### config.mk
export PLATFORM = asap7
export DESIGN_NAME = pipeline_ctrl_flat
export DESIGN_NICKNAME = d
export VERILOG_FILES = /design/src/rtl/pipeline_ctrl_if.sv /design/src/rtl/pipeline_ctrl.sv /design/src/flat_wrapper.sv
export SDC_FILE = /design/constraint.sdc
export NUM_CORES = 1
export LEC_CHECK = 0
export BUFFER_PORTS_ARGS = -buffer_cell BUFx2_ASAP7_75t_R
export CAP_MARGIN = 20
export CORE_ASPECT_RATIO = 1.4
export CORE_UTILIZATION = 58
export CORNER = TC
export DETAILED_ROUTE_END_ITERATION = 8
export PLACE_DENSITY = 0.88
export SLEW_MARGIN = 20
export SYNTH_ARGS = -nofsm -noshare
export SYNTH_HDL_FRONTEND = slang
export SYNTH_SLANG_ARGS = --single-unit
### constraint.sdc
# times in ps, capacitances in fF
create_clock -name clk -period 515 [get_ports clk]
set_clock_uncertainty 10 [all_clocks]
set_input_delay 103 -clock clk [delete_from_list [all_inputs] [get_ports clk]]
set_output_delay 103 -clock clk [all_outputs]
set_load 10 [all_outputs]
### src/rtl/pipeline_ctrl_if.sv
// Bundle between the pipeline stages and the hazard/stall controller.
// The stage side drives requests (master); the controller answers with controls (slave).
interface pipeline_ctrl_if #(
    parameter int CNT_W = 32
);
    logic             if_stall_req;
    logic             id_stall_req;
    logic             mem_stall_req;
    logic             ex_branch;
    logic [31:0]      ex_target;
    logic [4:0]       stall;
    logic [4:0]       bubble;
    logic             flush;
    logic [31:0]      new_pc;
    logic [CNT_W-1:0] stall_cycles;
    logic [CNT_W-1:0] flush_events;

    modport master (
        output if_stall_req, id_stall_req, mem_stall_req, ex_branch, ex_target,
        input  stall, bubble, flush, new_pc, stall_cycles, flush_events
    );

    modport slave (
        input  if_stall_req, id_stall_req, mem_stall_req, ex_branch, ex_target,
        output stall, bubble, flush, new_pc, stall_cycles, flush_events
    );
endinterface

### src/rtl/pipeline_ctrl.sv
// Hazard and stall controller for the 5-stage pipeline: arbitrates stall/redirect
// requests, drives per-register hold/clear controls and keeps saturating perf counters.
module pipeline_ctrl #(
    parameter int FLUSH_CYCLES = 2,
    parameter int CNT_W        = 32
) (
    input  logic           clk,
    input  logic           rst,
    pipeline_ctrl_if.slave ctrl
);
    typedef enum logic {RUN, SQUASH} state_t;

    state_t           state_reg, state_next;
    logic [3:0]       sq_cnt_reg, sq_cnt_next;
    logic [CNT_W-1:0] stall_cnt_reg, flush_cnt_reg;

    logic [4:0]  stall_c;
    logic [4:0]  bubble_force;
    logic [4:0]  bubble_derived;
    logic        flush_c;
    logic [31:0] new_pc_c;

    // A register that advances while its upstream neighbour holds must take a bubble.
    assign bubble_derived[0] = 1'b0;
    generate
        for (genvar gi = 1; gi < 5; gi++) begin : g_bubble
            assign bubble_derived[gi] = stall_c[gi-1] & ~stall_c[gi];
        end
    endgenerate

    always_comb begin
        stall_c      = 5'b00000;
        bubble_force = 5'b00000;
        flush_c      = 1'b0;
        new_pc_c     = 32'h0;
        state_next   = state_reg;
        sq_cnt_next  = sq_cnt_reg;

        // The front end is on the wrong path for the whole squash window.
        if (state_reg == SQUASH)
            bubble_force[1] = 1'b1;

        if (ctrl.mem_stall_req) begin
            // EX is held, so a pending branch is simply seen again next cycle.
            stall_c = 5'b01111;
        end else if (ctrl.ex_branch) begin
            flush_c         = 1'b1;
            new_pc_c        = ctrl.ex_target;
            bubble_force[1] = 1'b1;
            bubble_force[2] = 1'b1;
            if (FLUSH_CYCLES > 1) begin
                state_next  = SQUASH;
                sq_cnt_next = 4'(FLUSH_CYCLES - 1);
            end else begin
                state_next  = RUN;
            end
        end else begin
            if (state_reg == SQUASH) begin
                sq_cnt_next = sq_cnt_reg - 4'd1;
                if (sq_cnt_next == 4'd0)
                    state_next = RUN;
            end
            if (ctrl.id_stall_req && state_reg == RUN)
                stall_c = 5'b00011;
            else if (ctrl.if_stall_req)
                stall_c = 5'b00001;
        end
    end

    always_ff @(posedge clk) begin
        if (rst) begin
            state_reg     <= RUN;
            sq_cnt_reg    <= 4'd0;
            stall_cnt_reg <= '0;
            flush_cnt_reg <= '0;
        end else begin
            state_reg  <= state_next;
            sq_cnt_reg <= sq_cnt_next;
            if (stall_c[0] && stall_cnt_reg != {CNT_W{1'b1}})
                stall_cnt_reg <= stall_cnt_reg + CNT_W'(1);
            if (flush_c && flush_cnt_reg != {CNT_W{1'b1}})
                flush_cnt_reg <= flush_cnt_reg + CNT_W'(1);
        end
    end

    // Everything visible is forced quiet for the whole reset cycle.
    assign ctrl.stall        = rst ? 5'b00000 : stall_c;
    assign ctrl.bubble       = rst ? 5'b00000 : (bubble_derived | bubble_force);
    assign ctrl.flush        = rst ? 1'b0 : flush_c;
    assign ctrl.new_pc       = rst ? 32'h0 : new_pc_c;
    assign ctrl.stall_cycles = rst ? '0 : stall_cnt_reg;
    assign ctrl.flush_events = rst ? '0 : flush_cnt_reg;
endmodule

### src/flat_wrapper.sv
// flat-port wrapper written by rule: the top's interface ports become plain ports
module pipeline_ctrl_flat 
#(
    parameter int FLUSH_CYCLES = 2,
    parameter int CNT_W        = 32
)
  (clk, rst, ctrl_if_stall_req, ctrl_id_stall_req, ctrl_mem_stall_req, ctrl_ex_branch, ctrl_ex_target, ctrl_stall, ctrl_bubble, ctrl_flush, ctrl_new_pc, ctrl_stall_cycles, ctrl_flush_events);
  pipeline_ctrl_if #(.CNT_W(CNT_W)) ctrl_i ();
  input  logic clk;
  input  logic rst;
  input wire logic [$bits(ctrl_i.if_stall_req)-1:0] ctrl_if_stall_req;
  input wire logic [$bits(ctrl_i.id_stall_req)-1:0] ctrl_id_stall_req;
  input wire logic [$bits(ctrl_i.mem_stall_req)-1:0] ctrl_mem_stall_req;
  input wire logic [$bits(ctrl_i.ex_branch)-1:0] ctrl_ex_branch;
  input wire logic [$bits(ctrl_i.ex_target)-1:0] ctrl_ex_target;
  output wire logic [$bits(ctrl_i.stall)-1:0] ctrl_stall;
  output wire logic [$bits(ctrl_i.bubble)-1:0] ctrl_bubble;
  output wire logic [$bits(ctrl_i.flush)-1:0] ctrl_flush;
  output wire logic [$bits(ctrl_i.new_pc)-1:0] ctrl_new_pc;
  output wire logic [$bits(ctrl_i.stall_cycles)-1:0] ctrl_stall_cycles;
  output wire logic [$bits(ctrl_i.flush_events)-1:0] ctrl_flush_events;
  assign ctrl_i.if_stall_req = ctrl_if_stall_req;
  assign ctrl_i.id_stall_req = ctrl_id_stall_req;
  assign ctrl_i.mem_stall_req = ctrl_mem_stall_req;
  assign ctrl_i.ex_branch = ctrl_ex_branch;
  assign ctrl_i.ex_target = ctrl_ex_target;
  assign ctrl_stall = ctrl_i.stall;
  assign ctrl_bubble = ctrl_i.bubble;
  assign ctrl_flush = ctrl_i.flush;
  assign ctrl_new_pc = ctrl_i.new_pc;
  assign ctrl_stall_cycles = ctrl_i.stall_cycles;
  assign ctrl_flush_events = ctrl_i.flush_events;
  pipeline_ctrl #(.FLUSH_CYCLES(FLUSH_CYCLES), .CNT_W(CNT_W)) u_core (.clk(clk), .rst(rst), .ctrl(ctrl_i));
endmodule
==> run metrics, run 1 <==
status=finished clean; RSZ-0062 raised after global routing=false; count leader, synth=NOR2x1; top cell type's share of synthesized area=30.9%; maxcap violations=0; sequential area share after synthesis=30.9%; CP Class=primary input to primary output; worst slack at placement=87.7 ps; io pins=145; final hold violation count=0; total CTS buffers=9; Initial Util=about three fifths; Final setup violation count=0; Final Cell Area=76.9 um^2; fin crit share=83.6%; fraction of the mapped netlist area in compound gates=20.3%; area share of xor/xnor cells in the synthesized design=0.739%; hold path cells=1; Final Max Tran Viols=0; mapped cell area=65.1 um^2; hold_buf cts=0; via count=roughly 5400; clk buf depth=2; Avg Cell Area, Syn=0.124 um^2; Horiz. Die Dim=11.0 um; root buffer cell=BUFx4; gr ovfl total=0; ratio of cells with drive above 1 in the final layout=between 40% and 50%; Crit path top cell by count=BUFx2; DR pass1 iterations=4; CP required=402 ps; Clock Sinks=69; largest family of logic cells by synthesized area=simple AND/OR/NAND/NOR gates; number of buffers inserted by port buffering=~140; Max rail drop VDD=2030 uV; largest cells by area after synthesis=DFFHQNx1, NOR2x1, OR4x1, OR3x1, AND2x2; Net count, final=678; Pwr Density=approximately 4400 nW/um^2; f_max=2320 MHz; num rows=46; vias in the first global route=5105; Most used DFF post-synth=DFFHQNx1; nature of the critical path startpoint=primary input; worst hold path class=flip-flop to flip-flop; Wirelength per Cell=1.98 um; setup TNS=0 ps; reg2reg start=u_core.stall_cnt_reg[14]; Critical Path, Cell by Cell=BUFx2 > INVx1 > AND3x1 > BUFx3 > AND2x2 > BUFx2; synth cell count leaders=NOR2x1, DFFHQNx1, OR3x1, AND2x2, OR4x1; Die ar.=159 um^2; Skew-Pair Late Insertion Delay=63 ps; Synth cell types=37; Vias/cell=7.28; P_leak=between 70 and 80 nW; YS warnings=1; Syn-to-layout area delta=18.1%; core area=between 100 and 150 um^2; Post-Place Cell Area=74.8 um^2; Clock transition at path regs=approximately 22 ps; RePlAce Congestion=0.665; gr usage total=between 10% and 20%; simple-gate share of the synthesized area=40.6%; Die Ht=14.5 um; #FFs+latches synth=69; H-tree depth=3; min-delay src=u_core.flush_cnt_reg[31]; Worst slew margin=37.5%; Antenna diodes=0; adder-cell share of the synthesized area=0%; DRT Wirelength=1460 um; CTS tree=built; placed wire-length estimate=approximately 1100 um; worst setup path startpoint=ctrl_mem_stall_req; Detail Route Antenna Nets=0; R2R depth=5; largest net degree at the start of global routing=91; PnR worst setup slack=84.4 ps; DR DRC count=0; Post-synth ARST share=0%; Slew @ Worst Pin=roughly 200 ps; CP Max Fanout=34; Largest stage delay, worst path=~44 ps; CP arrival=318 ps; number of gates resized after CTS=0; min cycle time layout=around 430 ps; first-pass GRT wire length=2310 um; cells after synthesis=527; drt first-iter violations=between 100 and 150; Crit-path slowest cell=BUFx3; area leader, netlist=DFFHQNx1; CP endpoint kind=primary output; post-CTS setup buffers=0
[logic make-up after synthesis]
logic type / Yosys count
simple gates: 282
compound gates: 102
buf+inv: 70
flops: 69
xor+xnor: 3
other cells: 1
[routing by layer]
metal	global-route usage [%]	wire length, um	vias up
M3	24.3	781	374
M6	0	0	0
M7	0	0	-
M2	20.8	481	2786
M4	3.00	118	117
M1	-	-	2089
M5	4.20	77	0
[final cells by class]
| type | count | area [um^2] |
|---|---|---|
| Tie cell | 3 | 0.131 |
| Sequential cell | 69 | 20.1 |
| Tap cell | 92 | 2.68 |
| Multi-Input combinational cell | 387 | 40.1 |
| Inverter | 26 | 1.15 |
| Timing Repair Buffer | 144 | 10.6 |
| Clock buffer | 15 | 2.03 |
| Fill cell | 593 | 33.7 |
| Clock inverter | 1 | 0.0729 |
[power breakdown]
| part | switching (W) | total [W] | internal [W] |
|---|---|---|---|
| sequential | 0.00000227 | 0.000162 | 0.000160 |
| clock | 0.0000575 | 0.000132 | 0.0000749 |
| combinational | 0.0000329 | 0.0000481 | 0.0000152 |
| total | 0.0000926 | 0.000342 | 0.000250 |
[worst max-delay path, delay by kind of cell]
kind	cells	cell delay, ps
buffers and inverters	4	142
and+or+nand+nor	2	67
[per-stage QoR]
stage	hold slack [ps]	std cells	util, %	power, W
after floorplan	46.4	529	-	0.000208
after global placement	48.9	721	67.6	0.000216
after detailed placement	49.1	721	67.6	0.000217
after CTS	49.9	737	69.5	0.000342
after global routing	51.7	737	69.5	0.000349
final	49.7	737	69.5	0.000342
[layout by cell type (no fill, tap or decap), types with 20 or more instances in the layout]
cell type and n:
BUFx2 142, NOR2x1 89, DFFHQNx1 69, OR3x1 42
AND2x2 40, OR4x1 38, INVx1 25, AND3x1 21
OA21x2 20
[worst paths after layout]
kind / end / slack [ps]
worst min register to register: u_core.flush_cnt_reg[31] / 50
worst max register to register: u_core.stall_cnt_reg[7] / 120
worst max-delay path: ctrl_new_pc[4] / 84
worst min-delay path: u_core.flush_cnt_reg[31] / 50
Power figures use the tool's default switching activity.
==> inputs of run 2 (changes only) <==
- ABC_AREA: default -> 1
- CORE_UTILIZATION: 58 -> 51
- PLACE_DENSITY: 0.88 -> 0.79
- clock period: 515 -> 360 ps (I/O delays scaled with it)
==> run metrics, run 2 <==
status=finished clean; total CTS buffers=9 (unchanged); area leader, netlist=DFFHQNx1; clk buf depth=2 (unchanged); largest net degree at the start of global routing=51 (-44%); Clock transition at path regs=23 ps (about the same); Crit path top cell by count=NAND2x1; CP Class=flip-flop to primary output; Int Power=0.000378 W (+51%); placed wire-length estimate=1520 um (+36%); Critical Path, Cell by Cell=NAND2x1 > NAND2x1 > NAND2x1 > NOR2x2 > AO32x2 > BUFx3; final hold violation count=0 (unchanged); Initial Util=51.9% (-6.9 points); Detail Route Antenna Nets=0 (unchanged); Die ar.=224 um^2 (+40%); Post-synth ARST share=0% (unchanged); sequential area share after synthesis=23.6% (-7.3 points); Final Max Tran Viols=0 (unchanged); synth cell count leaders=NOR2x1, NAND2x1, DFFHQNx1, INVx1, OAI21x1; Die Ht=17.3 um (+19%); worst hold path class=primary input to flip-flop; CP Max Fanout=3 (-91%); CTS tree=built; area of the multi-input gates=58.0 um^2 (+45%); via count=6503 (+21%); H-tree depth=3 (unchanged); net switching share of the total power=28.1% (+1.1 points); Clock Sinks=69 (unchanged); gr ovfl total=0 (unchanged); fin crit share=97.0%; drt first-iter violations=99 (-2.9%); register area=20.1 um^2 (unchanged); min cycle time layout=between 300 and 400 ps; ratio of cells with drive above 1 in the final layout=29.9% (-11 points); hold_buf cts=0 (unchanged); #FFs+latches synth=69 (unchanged); most frequent cells in the layout=NOR2x1, BUFx2, NAND2x1, DFFHQNx1, INVx1; core area=164 um^2 (+48%); CP endpoint kind=primary output; Max rail drop VDD=2360 uV (+16%); Pwr Density=5230 nW/um^2 (+18%); Skew-Pair Late Insertion Delay=65 ps (+2 ps); Final Cell Area=100 um^2 (+30%); number of buffers inserted by port buffering=141 (unchanged); P_leak=88.2 nW (+25%); CP arrival=267 ps (-50 ps); cells after synthesis=757 (+44%); Net count, final=942 (+39%); num rows=56 (+22%); vias in the first global route=6309 (+24%); CP required=278 ps (-124 ps); Sequential Power Share=44.0% (-3.3 points); setup TNS=0 ps (unchanged); first-pass GRT wire length=2950 um (+28%); root buffer cell=BUFx4; sw power=0.000148 W (+60%); Final Util=61.2% (-8.3 points); Post-Place Cell Area=98.0 um^2 (+31%); DR DRC count=0 (unchanged); Antenna diodes=0 (unchanged); Largest stage delay, worst path=59 ps (+15 ps); Comb pwr share=17.1% (+3.0 points); Wirelength per Cell=1.82 um (-8.1%); maxcap violations=0 (unchanged); nature of the critical path startpoint=flip-flop; YS warnings=1 (unchanged); f_max=2860 MHz; Clk pwr share=38.9% (+0.2 points); Most used DFF post-synth=DFFHQNx1; count leader, synth=NOR2x1; RSZ-0062 raised after global routing=false; DRT Wirelength=1860 um (+27%); Crit-path slowest cell=DFFHQNx1; Fin Hold WS=31.3 ps (-18.4 ps); Synth cell types=33 (-11%); top cell type's share of synthesized area=23.6% (-7.3 points); mapped cell area=85.2 um^2 (+31%); Vias/cell=6.37 (-13%); Slew @ Worst Pin=160 ps (-39.8 ps); Worst slew margin=49.9% (+12 points); Layout fillers=1001 (+69%); DR pass1 iterations=4 (unchanged); Final setup violation count=0 (unchanged); Avg Cell Area, Syn=0.113 um^2 (-8.9%); commonest non-fill, non-tap cell in the layout=NOR2x1; gr usage total=10.2% (-0.65 points); Syn-to-layout area delta=17.8%; io pins=145 (unchanged); Horiz. Die Dim=12.9 um (+18%); largest cells by area after synthesis=DFFHQNx1, NOR2x1, NAND2x1, OAI21x1, AOI21x1; RePlAce Congestion=0.536 (-19%)
run 2: changes by cell type in the layout (fill, tap and decap cells not counted), moves of 36 or more:
| cell | before | now |
|---|---|---|
| OAI21x1 | 17 | 53 |
| OR3x1 | 42 | 5 |
| NOR2x1 | 89 | 200 |
| AOI21x1 | 8 | 46 |
| INVx1 | 25 | 61 |
| NAND2x1 | 8 | 103 |
run 2: what timing repair did:
item,in CTS,in global routing
setup buffers,1,0
endpoints found under the setup margin,1,2
gates resized for setup,0,2
run 2: final timing paths:
check | from | end | slack (ps) | cells past startpoint
worst max-delay path | u_core.state_reg | ctrl_bubble[1] | 11 | 6
worst min register to register | u_core.flush_cnt_reg[31] | u_core.flush_cnt_reg[31] | 51 | 1
worst max register to register | u_core.stall_cnt_reg[24] | u_core.stall_cnt_reg[26] | 34 | 8
worst min-delay path | ctrl_ex_branch | u_core.sq_cnt_reg[3] | 31 | 3
run 2: cells by family after synthesis:
| kind of cell | count (synthesis) | share of synthesized area [%] |
|---|---|---|
| AND/OR/NAND/NOR | 442 | 49.3 |
| AO/OA/AOI/OAI | 134 | 17.7 |
| buffers and inverters | 106 | 8.35 |
| flip-flops | 69 | 23.6 |
| XOR/XNOR | 5 | 0.958 |
| other | 1 | 0.0513 |
run 2: stage by stage:
step / power [W] / setup slack (ps) / instances
floorplan: 0.000313 / 2.00 / 759
global placement: 0.000330 / 25.3 / 1004
detailed placement: 0.000331 / 19.9 / 1004
CTS: 0.000527 / 2.24 / 1021
global route: 0.000537 / 0.512 / 1021
finish: 0.000526 / 10.7 / 1021
run 2: metal layers:
metal,vias up,part of all wire [%],global-route usage (%),wire length (um)
M4,122,7.0,2.32,130
M3,312,55,23.3,1030
M5,2,5.2,4.14,96
M7,-,0,0,0
M6,0,0.16,0,3
M2,3377,32,19.4,599
M1,2690,-,-,-
run 2: critical path, delay by kind of cell (launching register included):
kind / cells / cell delay [ps]
simple gates: 4 / 78
flops: 1 / 59
compound gates: 1 / 36
buf+inv: 1 / 29
run 2: area by class of cell:
class / instances / area share, %
Timing Repair Buffer: 176 / 13.6
Sequential cell: 69 / 20.0
Multi-Input combinational cell: 581 / 57.8
Tap cell: 112 / 3.25
Clock buffer: 16 / 2.27
Inverter: 64 / 2.88
Tie cell: 3 / 0.131
run 2: power groups by stage:
| stage | sequential, W | clock [W] | combinational [W] |
|---|---|---|---|
| global placement | 0.000241 | 0 | 0.0000891 |
| finish | 0.000231 | 0.000204 | 0.0000900 |
| global route | 0.000231 | 0.000212 | 0.0000931 |
| detailed placement | 0.000241 | 0 | 0.0000894 |
| CTS | 0.000231 | 0.000206 | 0.0000901 |
| floorplan | 0.000241 | 0 | 0.0000717 |
==> inputs of run 3 (changes only) <==
- PLACE_DENSITY: 0.79 -> 0.8
==> run metrics, run 3 (synthesized netlist as in run 2, its figures left out) <==
status=finished clean; Die Ht=17.3 um (unchanged); Wirelength per Cell=1.84 um (+1.3%); RePlAce Congestion=0.544 (+1.4%); CP endpoint kind=primary output; clk buf depth=2 (unchanged); reg2reg start=u_core.flush_cnt_reg[1]; DR DRC count=0 (unchanged); Crit path top cell by count=NAND2x1; Slew @ Worst Pin=171 ps (+10.3 ps); R2R depth=8 (unchanged); Die ar.=224 um^2 (unchanged); CP Class=flip-flop to primary output; GRT M3 Usage=23.4% (+0.17 points); worst reg2reg setup slack=25 ps (-9 ps); CP Max Fanout=3 (unchanged); hold path cells=3 (unchanged); CP required=278 ps (about the same); gr usage total=10.4% (+0.22 points); worst hold path class=primary input to flip-flop; root buffer cell=BUFx4; gr ovfl total=0 (unchanged); final hold violation count=0 (unchanged); Largest stage delay, worst path=59 ps (about the same); Detail Route Antenna Nets=0 (unchanged); Initial Util=51.9% (unchanged); CTS tree=built; core area=164 um^2 (unchanged); Final Max Tran Viols=0 (unchanged); fin crit share=97.0% (about the same); Crit-path slowest cell=DFFHQNx1; gr busiest metal=M3; placed wire-length estimate=1520 um (about the same); worst path bufs/invs=1 (unchanged); crit-path leading delay family=simple AND/OR/NAND/NOR gates; CP arrival=267 ps (about the same); io pins=145 (unchanged); Max rail drop VDD=2700 uV (+14%); maxcap violations=0 (unchanged); Horiz. Die Dim=12.9 um (unchanged); DR pass1 iterations=4 (unchanged); setup TNS=0 ps (unchanged); DRT Wirelength=1880 um (+1.1%); hold endpoint=u_core.sq_cnt_reg[3]; Critical Path, Cell by Cell=NAND2x1 > NAND2x1 > NAND2x1 > NOR2x2 > AO32x2 > BUFx4f; Vias/cell=6.53 (+2.5%); M4 Track Usage GR=2.32% (unchanged); f_max=2860 MHz (about the same); min-delay src=ctrl_ex_branch; commonest non-fill, non-tap cell in the layout=NOR2x1; largest net degree at the start of global routing=51 (unchanged); M2 Usage GRT=20.0% (+0.61 points); Clock Sinks=69 (unchanged); Syn-to-layout area delta=17.2%; drt first-iter violations=85 (-14%); Clock transition at path regs=24 ps (about the same); P_leak=87.3 nW (-1.1%); total CTS buffers=9 (unchanged); H-tree depth=3 (unchanged); vias in the first global route=6404 (+1.5%); Worst slew margin=46.7% (-3.2 points); via count=6650 (+2.3%); Antenna diodes=0 (unchanged); nature of the critical path startpoint=flip-flop; most frequent cells in the layout=NOR2x1, BUFx2, NAND2x1, DFFHQNx1, INVx1; WP depth=6 (unchanged); first-pass GRT wire length=3020 um (+2.5%); RR Endpoint=u_core.flush_cnt_reg[25]; ratio of cells with drive above 1 in the final layout=29.8% (-0.15 points); RSZ-0062 raised after global routing=true; min cycle time layout=349 ps (-0.0666 ps); Final setup violation count=0 (unchanged); num rows=56 (unchanged); final total power=0.000490 W (-6.8%); Skew-Pair Late Insertion Delay=65 ps (about the same); Net count, final=940 (-0.21%); number of buffers inserted by port buffering=141 (unchanged); Pwr Density=4900 nW/um^2 (-6.3%)
run 3: changes by cell type in the layout (fill, tap and decap cells not counted), sizes merged:
| cell | before | now |
|---|---|---|
| BUF | 192 | 188 |
| INV | 64 | 66 |
run 3: repair_timing:
item / 4_1_cts / 5_1_grt
setup endpoints to repair: 1 / 2
setup buffers: 1 / 0
hold buffers: 0 / 0
resized for setup: 0 / 3
pin swaps: 0 / 2
run 3: how the worst max path moves through the flow:
| stage | from | endpoint | slack [ps] |
|---|---|---|---|
| global route | u_core.state_reg | ctrl_bubble[1] | -2 |
| CTS | u_core.state_reg | ctrl_bubble[1] | 1 |
| detailed placement | ctrl_ex_branch | ctrl_bubble[1] | 20 |
| global placement | ctrl_ex_branch | ctrl_bubble[1] | 24 |
| floorplan | ctrl_ex_branch | ctrl_bubble[1] | 2 |
| finish | u_core.state_reg | ctrl_bubble[1] | 11 |
run 3: report_power, final:
group / internal (W) / total, W / switching, W
Clock: 0.0000830 / 0.000168 / 0.0000850
Sequential: 0.000229 / 0.000231 / 0.00000291
Combinational: 0.0000295 / 0.0000903 / 0.0000607
Total: 0.000341 / 0.000490 / 0.000149
run 3: worst min-delay path, cell delays in order:
cell	delay, ps
BUFx2	19
OR3x1	19
AOI21x1	9
run 3: layer usage:
layer | wire length (um) | up-vias | part of all wire, %
M7 | 0 | - | 0
M6 | 0 | 0 | 0
M5 | 107 | 0 | 5.7
M4 | 140 | 129 | 7.5
M3 | 1040 | 337 | 55
M2 | 593 | 3498 | 32
M1 | - | 2686 | -
run 3: final cells by class:
cell class / instances / area, um^2
fill: 920 / 64.2
multi-input combinational: 581 / 58.0
sequential: 69 / 20.1
timing repair buffer: 174 / 13.6
tap: 112 / 3.27
inverter: 64 / 2.89
clock buffer: 14 / 1.63
clock inverter: 2 / 0.146
tie: 3 / 0.131
run 3: stage by stage:
step                hold WS, ps  cells  instance area (um^2)  util (%)  worst slack, ps
finish                     29.5   1019                  99.9      60.9             10.8
global route               25.7   1019                  99.9      60.9            -1.97
CTS                        27.8   1019                  99.8      60.8            0.952
detailed placement         51.8   1002                  97.9      59.7             20.2
global placement           51.4   1002                  97.9      59.7             23.8
floorplan                  49.0    759                  85.4         -             2.00
